--- src/rtl/fir_stream_bridge_if.sv ---
// Stream and Wishbone-master signal bundle for fir_stream_bridge.
// master: the bridge's view (drives s_ready_o, m_*_o and wbm_*_o).
// slave:  the environment's view (the sample source, the result sink and the FIR bus slave).
interface fir_stream_bridge_if;
  logic        s_valid_i;
  logic [31:0] s_data_i;
  logic        s_ready_o;
  logic        m_valid_o;
  logic [31:0] m_data_o;
  logic        m_ready_i;
  logic        wbm_cyc_o;
  logic        wbm_stb_o;
  logic        wbm_we_o;
  logic [3:0]  wbm_sel_o;
  logic [31:0] wbm_adr_o;
  logic [31:0] wbm_dat_o;
  logic [31:0] wbm_dat_i;
  logic        wbm_ack_i;

  modport master (
    input  s_valid_i, s_data_i, m_ready_i, wbm_dat_i, wbm_ack_i,
    output s_ready_o, m_valid_o, m_data_o,
    output wbm_cyc_o, wbm_stb_o, wbm_we_o, wbm_sel_o, wbm_adr_o, wbm_dat_o
  );

  modport slave (
    output s_valid_i, s_data_i, m_ready_i, wbm_dat_i, wbm_ack_i,
    input  s_ready_o, m_valid_o, m_data_o,
    input  wbm_cyc_o, wbm_stb_o, wbm_we_o, wbm_sel_o, wbm_adr_o, wbm_dat_o
  );
endinterface

--- src/rtl/fir_stream_bridge.sv ---
// fir_stream_bridge: moves samples from a valid/ready stream into a Wishbone FIR
// peripheral and, on its interrupt, reads the status/result registers back out
// onto a second valid/ready stream. Bus cycles are classic single transfers with
// an ack timeout that sets a sticky error flag.
// Optional feature: define FIR_BRIDGE_SKID_EN for a two-entry input FIFO so
// samples keep flowing while a bus cycle is in progress.
module fir_stream_bridge #(
  parameter logic [31:0] DIN_ADDR    = 32'h3000_0010,
  parameter logic [31:0] STATUS_ADDR = 32'h3000_0008,
  parameter logic [31:0] DOUT_ADDR   = 32'h3000_0014,
  parameter int          OUT_RDY_BIT = 1,
  parameter int          TIMEOUT     = 255
) (
  input  logic                wb_clk_i,
  input  logic                wb_rst_i,
  input  logic                irq_i,
  output logic                err_o,
  fir_stream_bridge_if.master bus
);

  localparam int          DATA_W  = 32;
  // Last counter value before the timeout fires: cyc stays high TIMEOUT cycles.
  localparam logic [7:0]  TO_LAST = 8'(TIMEOUT - 1);

  typedef enum logic [2:0] {IDLE, WR_DIN, RD_STAT, RD_DOUT, EMIT} state_t;

  state_t              state_q, state_d;
  logic                cyc_q, cyc_d;
  logic                we_q, we_d;
  logic [3:0]          sel_q, sel_d;
  logic [DATA_W-1:0]   adr_q, adr_d;
  logic [DATA_W-1:0]   dat_q, dat_d;
  logic [7:0]          cnt_q, cnt_d;
  logic                err_q, err_d;
  logic                m_valid_q, m_valid_d;
  logic [DATA_W-1:0]   m_data_q, m_data_d;
  logic                rdy_q, rdy_d;
  logic                b0_vld_q, b0_vld_d;
  logic [DATA_W-1:0]   b0_dat_q, b0_dat_d;
`ifdef FIR_BRIDGE_SKID_EN
  logic                b1_vld_q, b1_vld_d;
  logic [DATA_W-1:0]   b1_dat_q, b1_dat_d;
`endif

  logic push;
  logic pop;
  logic ack_s;
  logic tmo;

  assign push  = bus.s_valid_i && rdy_q;
  // An ack is only meaningful while a cycle is actually on the bus.
  assign ack_s = cyc_q && bus.wbm_ack_i;
  assign tmo   = cyc_q && !bus.wbm_ack_i && (cnt_q == TO_LAST);

  // Input buffer: head entry b0 is the sample being written to the FIR.
  always_comb begin
    b0_vld_d = b0_vld_q;
    b0_dat_d = b0_dat_q;
`ifdef FIR_BRIDGE_SKID_EN
    b1_vld_d = b1_vld_q;
    b1_dat_d = b1_dat_q;
    if (pop) begin
      b0_vld_d = b1_vld_q;
      b0_dat_d = b1_dat_q;
      b1_vld_d = 1'b0;
    end
    if (push) begin
      if (!b0_vld_d) begin
        b0_vld_d = 1'b1;
        b0_dat_d = bus.s_data_i;
      end else begin
        b1_vld_d = 1'b1;
        b1_dat_d = bus.s_data_i;
      end
    end
    rdy_d = !(b0_vld_d && b1_vld_d);
`else
    if (pop) b0_vld_d = 1'b0;
    if (push) begin
      b0_vld_d = 1'b1;
      b0_dat_d = bus.s_data_i;
    end
    rdy_d = !b0_vld_d;
`endif
  end

  // Next-state logic, result capture and sticky timeout error.
  always_comb begin
    state_d   = state_q;
    err_d     = err_q;
    m_valid_d = m_valid_q;
    m_data_d  = m_data_q;
    pop       = 1'b0;
    case (state_q)
      IDLE: begin
        // Interrupt service wins over a pending sample; a sample arriving this
        // cycle counts as present so the write starts without an extra cycle.
        if (irq_i && !m_valid_q)      state_d = RD_STAT;
        else if (b0_vld_q || push)    state_d = WR_DIN;
      end
      WR_DIN: begin
        if (ack_s || tmo) begin
          pop     = 1'b1;
          state_d = IDLE;
          if (tmo) err_d = 1'b1;
        end
      end
      RD_STAT: begin
        if (ack_s) begin
          state_d = bus.wbm_dat_i[OUT_RDY_BIT] ? RD_DOUT : IDLE;
        end else if (tmo) begin
          err_d   = 1'b1;
          state_d = IDLE;
        end
      end
      RD_DOUT: begin
        if (ack_s) begin
          m_data_d  = bus.wbm_dat_i;
          m_valid_d = 1'b1;
          state_d   = EMIT;
        end else if (tmo) begin
          err_d   = 1'b1;
          state_d = IDLE;
        end
      end
      EMIT: begin
        if (bus.m_ready_i) begin
          m_valid_d = 1'b0;
          state_d   = IDLE;
        end
      end
      default: state_d = IDLE;
    endcase
  end

  // Bus request: raised only once a bus state has been held for a cycle, so cyc
  // starts the cycle after entry and every transfer is followed by an idle cycle.
  always_comb begin
    cyc_d = 1'b0;
    we_d  = 1'b0;
    sel_d = 4'h0;
    adr_d = '0;
    dat_d = '0;
    if (state_d != state_q) cnt_d = 8'd0;
    else if (cyc_q)         cnt_d = cnt_q + 8'd1;
    else                    cnt_d = cnt_q;
    if (state_d == state_q) begin
      case (state_q)
        WR_DIN: begin
          cyc_d = 1'b1;
          we_d  = 1'b1;
          sel_d = 4'hF;
          adr_d = DIN_ADDR;
          dat_d = b0_dat_q;
        end
        RD_STAT: begin
          cyc_d = 1'b1;
          sel_d = 4'hF;
          adr_d = STATUS_ADDR;
        end
        RD_DOUT: begin
          cyc_d = 1'b1;
          sel_d = 4'hF;
          adr_d = DOUT_ADDR;
        end
        default: cyc_d = 1'b0;
      endcase
    end
  end

  // FSM, bus request and output stream registers.
  always_ff @(posedge wb_clk_i or posedge wb_rst_i) begin
    if (wb_rst_i) begin
      state_q   <= IDLE;
      cyc_q     <= 1'b0;
      we_q      <= 1'b0;
      sel_q     <= 4'h0;
      adr_q     <= '0;
      dat_q     <= '0;
      cnt_q     <= 8'd0;
      err_q     <= 1'b0;
      m_valid_q <= 1'b0;
      m_data_q  <= '0;
      rdy_q     <= 1'b0;
    end else begin
      state_q   <= state_d;
      cyc_q     <= cyc_d;
      we_q      <= we_d;
      sel_q     <= sel_d;
      adr_q     <= adr_d;
      dat_q     <= dat_d;
      cnt_q     <= cnt_d;
      err_q     <= err_d;
      m_valid_q <= m_valid_d;
      m_data_q  <= m_data_d;
      rdy_q     <= rdy_d;
    end
  end

  // Input buffer registers.
  always_ff @(posedge wb_clk_i or posedge wb_rst_i) begin
    if (wb_rst_i) begin
      b0_vld_q <= 1'b0;
      b0_dat_q <= '0;
`ifdef FIR_BRIDGE_SKID_EN
      b1_vld_q <= 1'b0;
      b1_dat_q <= '0;
`endif
    end else begin
      b0_vld_q <= b0_vld_d;
      b0_dat_q <= b0_dat_d;
`ifdef FIR_BRIDGE_SKID_EN
      b1_vld_q <= b1_vld_d;
      b1_dat_q <= b1_dat_d;
`endif
    end
  end

  assign bus.s_ready_o = rdy_q;
  assign bus.m_valid_o = m_valid_q;
  assign bus.m_data_o  = m_data_q;
  assign bus.wbm_cyc_o = cyc_q;
  assign bus.wbm_stb_o = cyc_q;
  assign bus.wbm_we_o  = we_q;
  assign bus.wbm_sel_o = sel_q;
  assign bus.wbm_adr_o = adr_q;
  assign bus.wbm_dat_o = dat_q;
  assign err_o         = err_q;

endmodule

--- src/flat_wrapper.sv ---
// flat-port wrapper written by rule: the top's interface ports become plain ports
module fir_stream_bridge_flat 
#(
  parameter logic [31:0] DIN_ADDR    = 32'h3000_0010,
  parameter logic [31:0] STATUS_ADDR = 32'h3000_0008,
  parameter logic [31:0] DOUT_ADDR   = 32'h3000_0014,
  parameter int          OUT_RDY_BIT = 1,
  parameter int          TIMEOUT     = 255
)
  (wb_clk_i, wb_rst_i, irq_i, err_o, bus_s_valid_i, bus_s_data_i, bus_m_ready_i, bus_wbm_dat_i, bus_wbm_ack_i, bus_s_ready_o, bus_m_valid_o, bus_m_data_o, bus_wbm_cyc_o, bus_wbm_stb_o, bus_wbm_we_o, bus_wbm_sel_o, bus_wbm_adr_o, bus_wbm_dat_o);
  fir_stream_bridge_if bus_i ();
  input  logic wb_clk_i;
  input  logic wb_rst_i;
  input  logic irq_i;
  output logic err_o;
  input wire logic [$bits(bus_i.s_valid_i)-1:0] bus_s_valid_i;
  input wire logic [$bits(bus_i.s_data_i)-1:0] bus_s_data_i;
  input wire logic [$bits(bus_i.m_ready_i)-1:0] bus_m_ready_i;
  input wire logic [$bits(bus_i.wbm_dat_i)-1:0] bus_wbm_dat_i;
  input wire logic [$bits(bus_i.wbm_ack_i)-1:0] bus_wbm_ack_i;
  output wire logic [$bits(bus_i.s_ready_o)-1:0] bus_s_ready_o;
  output wire logic [$bits(bus_i.m_valid_o)-1:0] bus_m_valid_o;
  output wire logic [$bits(bus_i.m_data_o)-1:0] bus_m_data_o;
  output wire logic [$bits(bus_i.wbm_cyc_o)-1:0] bus_wbm_cyc_o;
  output wire logic [$bits(bus_i.wbm_stb_o)-1:0] bus_wbm_stb_o;
  output wire logic [$bits(bus_i.wbm_we_o)-1:0] bus_wbm_we_o;
  output wire logic [$bits(bus_i.wbm_sel_o)-1:0] bus_wbm_sel_o;
  output wire logic [$bits(bus_i.wbm_adr_o)-1:0] bus_wbm_adr_o;
  output wire logic [$bits(bus_i.wbm_dat_o)-1:0] bus_wbm_dat_o;
  assign bus_i.s_valid_i = bus_s_valid_i;
  assign bus_i.s_data_i = bus_s_data_i;
  assign bus_i.m_ready_i = bus_m_ready_i;
  assign bus_i.wbm_dat_i = bus_wbm_dat_i;
  assign bus_i.wbm_ack_i = bus_wbm_ack_i;
  assign bus_s_ready_o = bus_i.s_ready_o;
  assign bus_m_valid_o = bus_i.m_valid_o;
  assign bus_m_data_o = bus_i.m_data_o;
  assign bus_wbm_cyc_o = bus_i.wbm_cyc_o;
  assign bus_wbm_stb_o = bus_i.wbm_stb_o;
  assign bus_wbm_we_o = bus_i.wbm_we_o;
  assign bus_wbm_sel_o = bus_i.wbm_sel_o;
  assign bus_wbm_adr_o = bus_i.wbm_adr_o;
  assign bus_wbm_dat_o = bus_i.wbm_dat_o;
  fir_stream_bridge #(.DIN_ADDR(DIN_ADDR), .STATUS_ADDR(STATUS_ADDR), .DOUT_ADDR(DOUT_ADDR), .OUT_RDY_BIT(OUT_RDY_BIT), .TIMEOUT(TIMEOUT)) u_core (.wb_clk_i(wb_clk_i), .wb_rst_i(wb_rst_i), .irq_i(irq_i), .err_o(err_o), .bus(bus_i));
endmodule
--- config.mk ---
export PLATFORM = asap7
export DESIGN_NAME = fir_stream_bridge_flat
export DESIGN_NICKNAME = d
export VERILOG_FILES = /design/src/rtl/fir_stream_bridge_if.sv /design/src/rtl/fir_stream_bridge.sv /design/src/flat_wrapper.sv
export SDC_FILE = /design/constraint.sdc
export NUM_CORES = 1
export LEC_CHECK = 0
export ABC_AREA = 1
export BUFFER_PORTS_ARGS = -buffer_cell BUFx2_ASAP7_75t_R
export CAP_MARGIN = 20
export CORE_ASPECT_RATIO = 1.1
export CORE_MARGIN = 1
export CORE_UTILIZATION = 50
export CORNER = BC
export CTS_CLUSTER_DIAMETER = 25
export CTS_CLUSTER_SIZE = 12
export DETAILED_ROUTE_END_ITERATION = 12
export MAX_ROUTING_LAYER = M5
export PLACE_DENSITY = 0.78
export RECOVER_POWER = 100
export SKIP_LAST_GASP = 1
export SYNTH_ARGS = -nofsm -noshare
export SYNTH_HDL_FRONTEND = slang
export SYNTH_SLANG_ARGS = --single-unit
--- constraint.sdc ---
# times in ps, capacitances in fF
create_clock -name wb_clk_i -period 320 [get_ports wb_clk_i]
set_clock_uncertainty 15 [all_clocks]
set_input_delay 32 -clock wb_clk_i [delete_from_list [all_inputs] [get_ports wb_clk_i]]
set_output_delay 32 -clock wb_clk_i [all_outputs]
set_load 2 [all_outputs]
==> results of run 1 <==
## layer usage
| metal | wire length (um) | up-vias | track usage (%) |
|---|---|---|---|
| M1 | - | 2193 | - |
| M2 | 525 | 3031 | 20.3 |
| M3 | 863 | 439 | 21.7 |
| M4 | 146 | 112 | 3.17 |
| M5 | 103 | 0 | 4.46 |
| M6 | 0 | 0 | - |
| M7 | 0 | - | - |
## layout make-up
class                           instances  area (um^2)  share of cell area [%]
Clock inverter                          9        0.802                   0.740
Tap cell                               94         2.74                    2.53
Timing Repair Buffer                  321         23.4                    21.6
Multi-Input combinational cell        235         22.9                    21.2
Sequential cell                       116         44.0                    40.6
Inverter                               88         3.88                    3.58
Tie cell                              143         6.25                    5.77
Clock buffer                           23         4.37                    4.04
## worst reg2reg max path, stage delays in order (launching register included)
cell and delay (ps):
DFFASRHQNx1 61, INVx1 41, NAND3x1 15, OAI21x1 26, NOR2x2 22, NAND2x2 62
NOR2x1 38
## sequential cells by signal, indices dropped and copies added (netlist names)
register              count
u_core.bus.m_valid_o      1
u_core.bus.s_ready_o      1
u_core.bus.wbm_dat_o     32
u_core.bus.wbm_adr_o      4
u_core.bus.wbm_we_o       1
u_core.cnt_q              8
u_core.bus.m_data_o      32
u_core.b0_dat_q          32
u_core.state_q            3
u_core.err_o              1
u_core.b0_vld_q           1
## cell usage in the layout, fill, tap and decap left out, types with 2 or more instances in the layout
master	instances
INVx5	3
INVx1	86
AO21x1	67
BUFx2	322
XNOR2x2	4
AOI21x1	2
NOR2x1	80
XOR2x2	3
BUFx8	4
AND3x1	31
TIELOx1	27
DFFASRHQNx1	116
NOR2x2	4
AND2x2	2
INVx4	4
INVx2	2
BUFx10	16
INVx3	2
OAI21x1	7
NOR3x1	13
OR2x2	2
TIEHIx1	116
NAND2x1	11
NAND2x2	3
NAND3x1	2
## power breakdown
| part | internal (mW) | switching, mW |
|---|---|---|
| clock | 0.392 | 0.241 |
| sequential | 0.835 | 0.148 |
| combinational | 0.510 | 0.602 |
## cells by family after synthesis
| logic type | count (synthesis) | synth area share [%] |
|---|---|---|
| AND/OR/NAND/NOR | 150 | 19.5 |
| other | 2 | 0.116 |
| buffers and inverters | 145 | 11.3 |
| flip-flops | 116 | 58.2 |
| XOR/XNOR | 7 | 1.49 |
| AO/OA/AOI/OAI | 78 | 9.49 |
## path summary, 6_finish.rpt
| check | cells after the start | slack [ps] | start | to |
|---|---|---|---|---|
| hold / removal | 5 | 2 | bus_wbm_dat_i[11] | u_core.bus.m_data_o[11] |
| hold reg to reg | 1 | 22 | u_core.err_o | u_core.err_o |
| min in group asynchronous | 4 | 59 | wb_rst_i | u_core.bus.m_data_o[16] |
| setup / recovery | 6 | 31 | u_core.bus.wbm_adr_o[28] | u_core.bus.wbm_dat_o[6] |
| max in group asynchronous | 4 | 132 | wb_rst_i | u_core.bus.wbm_dat_o[0] |
| setup reg to reg | 6 | 31 | u_core.bus.wbm_adr_o[28] | u_core.bus.wbm_dat_o[6] |
## metrics by stage
stage | utilization (%) | total power, mW | cells | area, um^2 | hold WS [ps]
4_1_cts | 73.4 | 2.73 | 1028 | 109 | 0.789
5_1_grt | 73.2 | 2.82 | 1029 | 108 | 0.0432
2_1_floorplan | - | 1.76 | 639 | 81.8 | 13.2
6_report | 73.2 | 2.73 | 1029 | 108 | 1.74
3_5_place_dp | 61.8 | 1.98 | 830 | 91.4 | 22.3
3_3_place_gp | 61.8 | 1.96 | 830 | 91.4 | 22.5
## timing repair
| action | in CTS | in global routing |
|---|---|---|
| hold buffers | 166 | 1 |
| setup buffers | 0 | 0 |
| endpoints found under the hold margin | 118 | 1 |
==> impl_metrics.env, run 1 <==
export IMPL_cp_start_kind="flop"
export IMPL_ant_nets=0
export IMPL_worst_path_buf_inv=1
export IMPL_cts_sinks=116
export IMPL_fmax_mhz=3470
export IMPL_via_per_inst=5.61
export IMPL_synthTopCellsByArea="DFFASRHQNx1, NOR2x1, AO21x1, INVx1, BUFx2"
export IMPL_ys_top_cells_by_count="DFFASRHQNx1, INVx1, NOR2x1, AO21x1, BUFx2"
export IMPL_final_max_slew_viol_count=117
export IMPL_hold_path_class="in -> reg"
export IMPL_wl_per_cell_um=1.59
export IMPL_violations="capacitance limit, slew limit"
export IMPL_ys_warn_count=1
export IMPL_critPathSlowestCell="NAND2x2"
export IMPL_synth_seq_cells=116
export IMPL_hold_viol=0
export IMPL_die_area_um2=204
export IMPL_core_area_um2=148
export IMPL_yosysSeqAreaShare_pct=58.2
export IMPL_rsz0062_at_grt="no"
export IMPL_cts_buffer_depth=2
export IMPL_die_h_um=14.9
export IMPL_tritoncts="built"
export IMPL_crit_fanout=33
export IMPL_nFillCells=665
export IMPL_areaGrowthSynthToFinish_pct=43.4
export IMPL_start_util_pct=51.1
export IMPL_fin_ws_ps=31.5
export IMPL_htreeDepth=4
export IMPL_ir_drop_mv=5.98
export IMPL_grt_max_degree=117
export IMPL_gp_congestion=0.624
export IMPL_slew_headroom_pct=-26.1
export IMPL_clk_latency_ps=60
export IMPL_die_w_um=13.7
export IMPL_vias=5775
export IMPL_overflow=0
export IMPL_grt_first_pass_wirelength_um=2700
export IMPL_tightest_slew_ps=403
export IMPL_cp_top_family="simple AND/OR/NAND/NOR gates"
export IMPL_drtIter0Drc=181
export IMPL_slowest_delay_ps=61
export IMPL_worstPathCellList="INVx1 -> NAND3x1 -> OAI21x1 -> NOR2x2 -> NAND2x2 -> NOR2x1"
export IMPL_yosys_area_top_type="DFFASRHQNx1"
export IMPL_setup_viol=0
export IMPL_fin_crit_sh_pct=90.2
export IMPL_crit_type="reg -> reg"
export IMPL_status="finished, violations left"
export IMPL_crit_arrival_ps=324
export IMPL_async_flop_share_pct=100
export IMPL_endpoint_kind="flop"
export IMPL_synth_distinct_cells=27
export IMPL_synthCells=498
export IMPL_synth_avg_cell_area_um2=0.152
export IMPL_grtUsageTotal_pct=13.2
export IMPL_drv_cap=1
export IMPL_first_pass_iters=4
export IMPL_yosysMostFrequentCell="DFFASRHQNx1"
export IMPL_drive_gt1_share_pct=40.0
export IMPL_wl_um=1640
export IMPL_synth_top_area_share_pct=58.2
export IMPL_clk_pin_slew_ps=11
export IMPL_synthFlopType="DFFASRHQNx1"
export IMPL_grt_pass1_vias=5818
export IMPL_power_density_mw_per_mm2=25200
export IMPL_cp_required_ps=355
export IMPL_cts_resized=0
export IMPL_period_minus_slack_ps=289
export IMPL_nets=992
export IMPL_tns_ps=0
export IMPL_hpwlAfterDp_um=1060
export IMPL_pre_cts_slack_ps=55.2
export IMPL_drc=0
export IMPL_io_buffers=148
export IMPL_syn_area_um2=75.6
export IMPL_p_leak_nw=47.8
export IMPL_rows=47
export IMPL_num_io_pins=176
export IMPL_n_antenna_cell=0
export IMPL_cts_made_buffers=17
export IMPL_root_buffer="BUFx4"
Power figures use the tool's default switching activity.
==> run 2, diff against run 1 <==
HOLD_SLACK_MARGIN = 2.0   (was unset)
==> impl_metrics.env, run 2 (synthesis results as in run 1) <==
export IMPL_rows=47
export IMPL_n_antenna_cell=0
export IMPL_clkPwrFrac_pct=23.1
export IMPL_final_max_slew_viol_count=117
export IMPL_power_frac_seq_pct=36.0
export IMPL_drv_cap=1
export IMPL_cts_made_buffers=17
export IMPL_hold_viol=0
export IMPL_cp_required_ps=355
export IMPL_ant_nets=0
export IMPL_crit_fanout=33
export IMPL_power_density_mw_per_mm2=24900
export IMPL_drive_gt1_share_pct=41.2
export IMPL_p_sw_share_pct=36.3
export IMPL_hold_path_class="in -> reg"
export IMPL_drtIter0Drc=172
export IMPL_areaGrowthSynthToFinish_pct=45.0
export IMPL_cp_start_kind="flop"
export IMPL_first_pass_iters=4
export IMPL_ir_drop_mv=6.00
export IMPL_mostFrequentLayoutCells="BUFx2, DFFASRHQNx1, TIEHIx1, INVx1, NOR2x1"
export IMPL_p_comb_share_pct=40.9
export IMPL_clk_pin_slew_ps=10
export IMPL_p_int_mw=1.74
export IMPL_holdWs_ps=2.62
export IMPL_setup_viol=0
export IMPL_period_minus_slack_ps=289
export IMPL_fmax_mhz=3470
export IMPL_cts_sinks=116
export IMPL_grt_max_degree=117
export IMPL_clk_latency_ps=60
export IMPL_pre_cts_slack_ps=55.2
export IMPL_die_area_um2=204
export IMPL_crit_arrival_ps=324
export IMPL_overflow=0
export IMPL_instances_no_fill=1046
export IMPL_reg2reg_setup_slack_ps=31
export IMPL_core_area_um2=148
export IMPL_grt_pass1_vias=5852
export IMPL_die_w_um=13.7
export IMPL_endpoint_kind="flop"
export IMPL_fin_crit_sh_pct=90.2
export IMPL_num_io_pins=176
export IMPL_vias=5871
export IMPL_tightest_slew_ps=384
export IMPL_final_common_cell="BUFx2"
export IMPL_power_switching_mw=0.993
export IMPL_fin_ws_ps=31.5
export IMPL_rsz0062_at_grt="no"
export IMPL_grt_first_pass_wirelength_um=2720
export IMPL_grtUsageTotal_pct=13.3
export IMPL_drc=0
export IMPL_crit_type="reg -> reg"
export IMPL_via_per_inst=5.61
export IMPL_io_buffers=148
export IMPL_placed_cells=830
export IMPL_tritoncts="built"
export IMPL_violations="capacitance limit, slew limit"
export IMPL_hpwlAfterDp_um=1060
export IMPL_htreeDepth=4
export IMPL_wl_um=1670
export IMPL_gp_congestion=0.624
export IMPL_start_util_pct=51.1
export IMPL_p_leak_nw=48.8
export IMPL_status="finished, violations left"
export IMPL_wl_per_cell_um=1.60
export IMPL_slew_headroom_pct=-19.9
export IMPL_die_h_um=14.9
export IMPL_cts_setup_buffers=0
export IMPL_nets=1009
export IMPL_tns_ps=0
export IMPL_cts_buffer_depth=2
export IMPL_root_buffer="BUFx4"
-- run 2: final timing paths --
kind	start	to	cells after the start
worst max-delay path	u_core.bus.wbm_adr_o[28]	u_core.bus.wbm_dat_o[6]	6
worst min-delay path	bus_s_valid_i	u_core.bus.s_ready_o	5
worst max register to register	u_core.bus.wbm_adr_o[28]	u_core.bus.wbm_dat_o[6]	6
worst min register to register	u_core.err_o	u_core.err_o	1
max in group asynchronous	wb_rst_i	u_core.bus.wbm_dat_o[2]	4
min in group asynchronous	wb_rst_i	u_core.bus.m_data_o[16]	4
-- run 2: stage by stage --
stage | util [%] | cell area [um^2] | power, mW
CTS | 73.8 | 109 | 2.73
global placement | 61.8 | 91.4 | 1.96
detailed placement | 61.8 | 91.4 | 1.98
finish | 74.1 | 110 | 2.73
floorplan | - | 81.8 | 1.76
global route | 74.1 | 110 | 2.82
-- run 2: repair_timing --
item | CTS | global route
gates resized for setup | 0 | 0
hold buffers | 173 | 11
endpoints found under the hold margin | 122 | 70
-- run 2: layout make-up --
class	instances	area, um^2
Sequential cell	116	44.0
Timing Repair Buffer	338	24.6
Multi-Input combinational cell	235	22.9
Clock buffer	23	4.37
Tie cell	143	6.25
Clock inverter	9	0.802
Inverter	88	3.89
Fill cell	641	38.4
Tap cell	94	2.74
-- run 2: power by group through the flow --
stage / sequential, mW / combinational (mW) / clock (mW)
floorplan: 0.960 / 0.803 / 0
global placement: 0.990 / 0.967 / 0
detailed placement: 0.994 / 0.981 / 0
CTS: 0.985 / 1.11 / 0.637
global route: 0.995 / 1.17 / 0.655
finish: 0.983 / 1.12 / 0.632
-- run 2: worst max-delay path, cell delays in order, from the launching register on --
cell and delay, ps:
DFFASRHQNx1 61, INVx1 39, NAND3x1 15, OAI21x1 26, NOR2x2 21, NAND2x2 63, NOR2x1 20
-- run 2: routing by layer --
metal | share of wire [%] | routed length, um | GRT usage, %
M2 | 32 | 529 | 20.2
M3 | 53 | 887 | 21.8
M7 | 0 | 0 | -
M5 | 6.6 | 111 | 4.72
M6 | 0 | 0 | -
M4 | 8.5 | 142 | 3.17
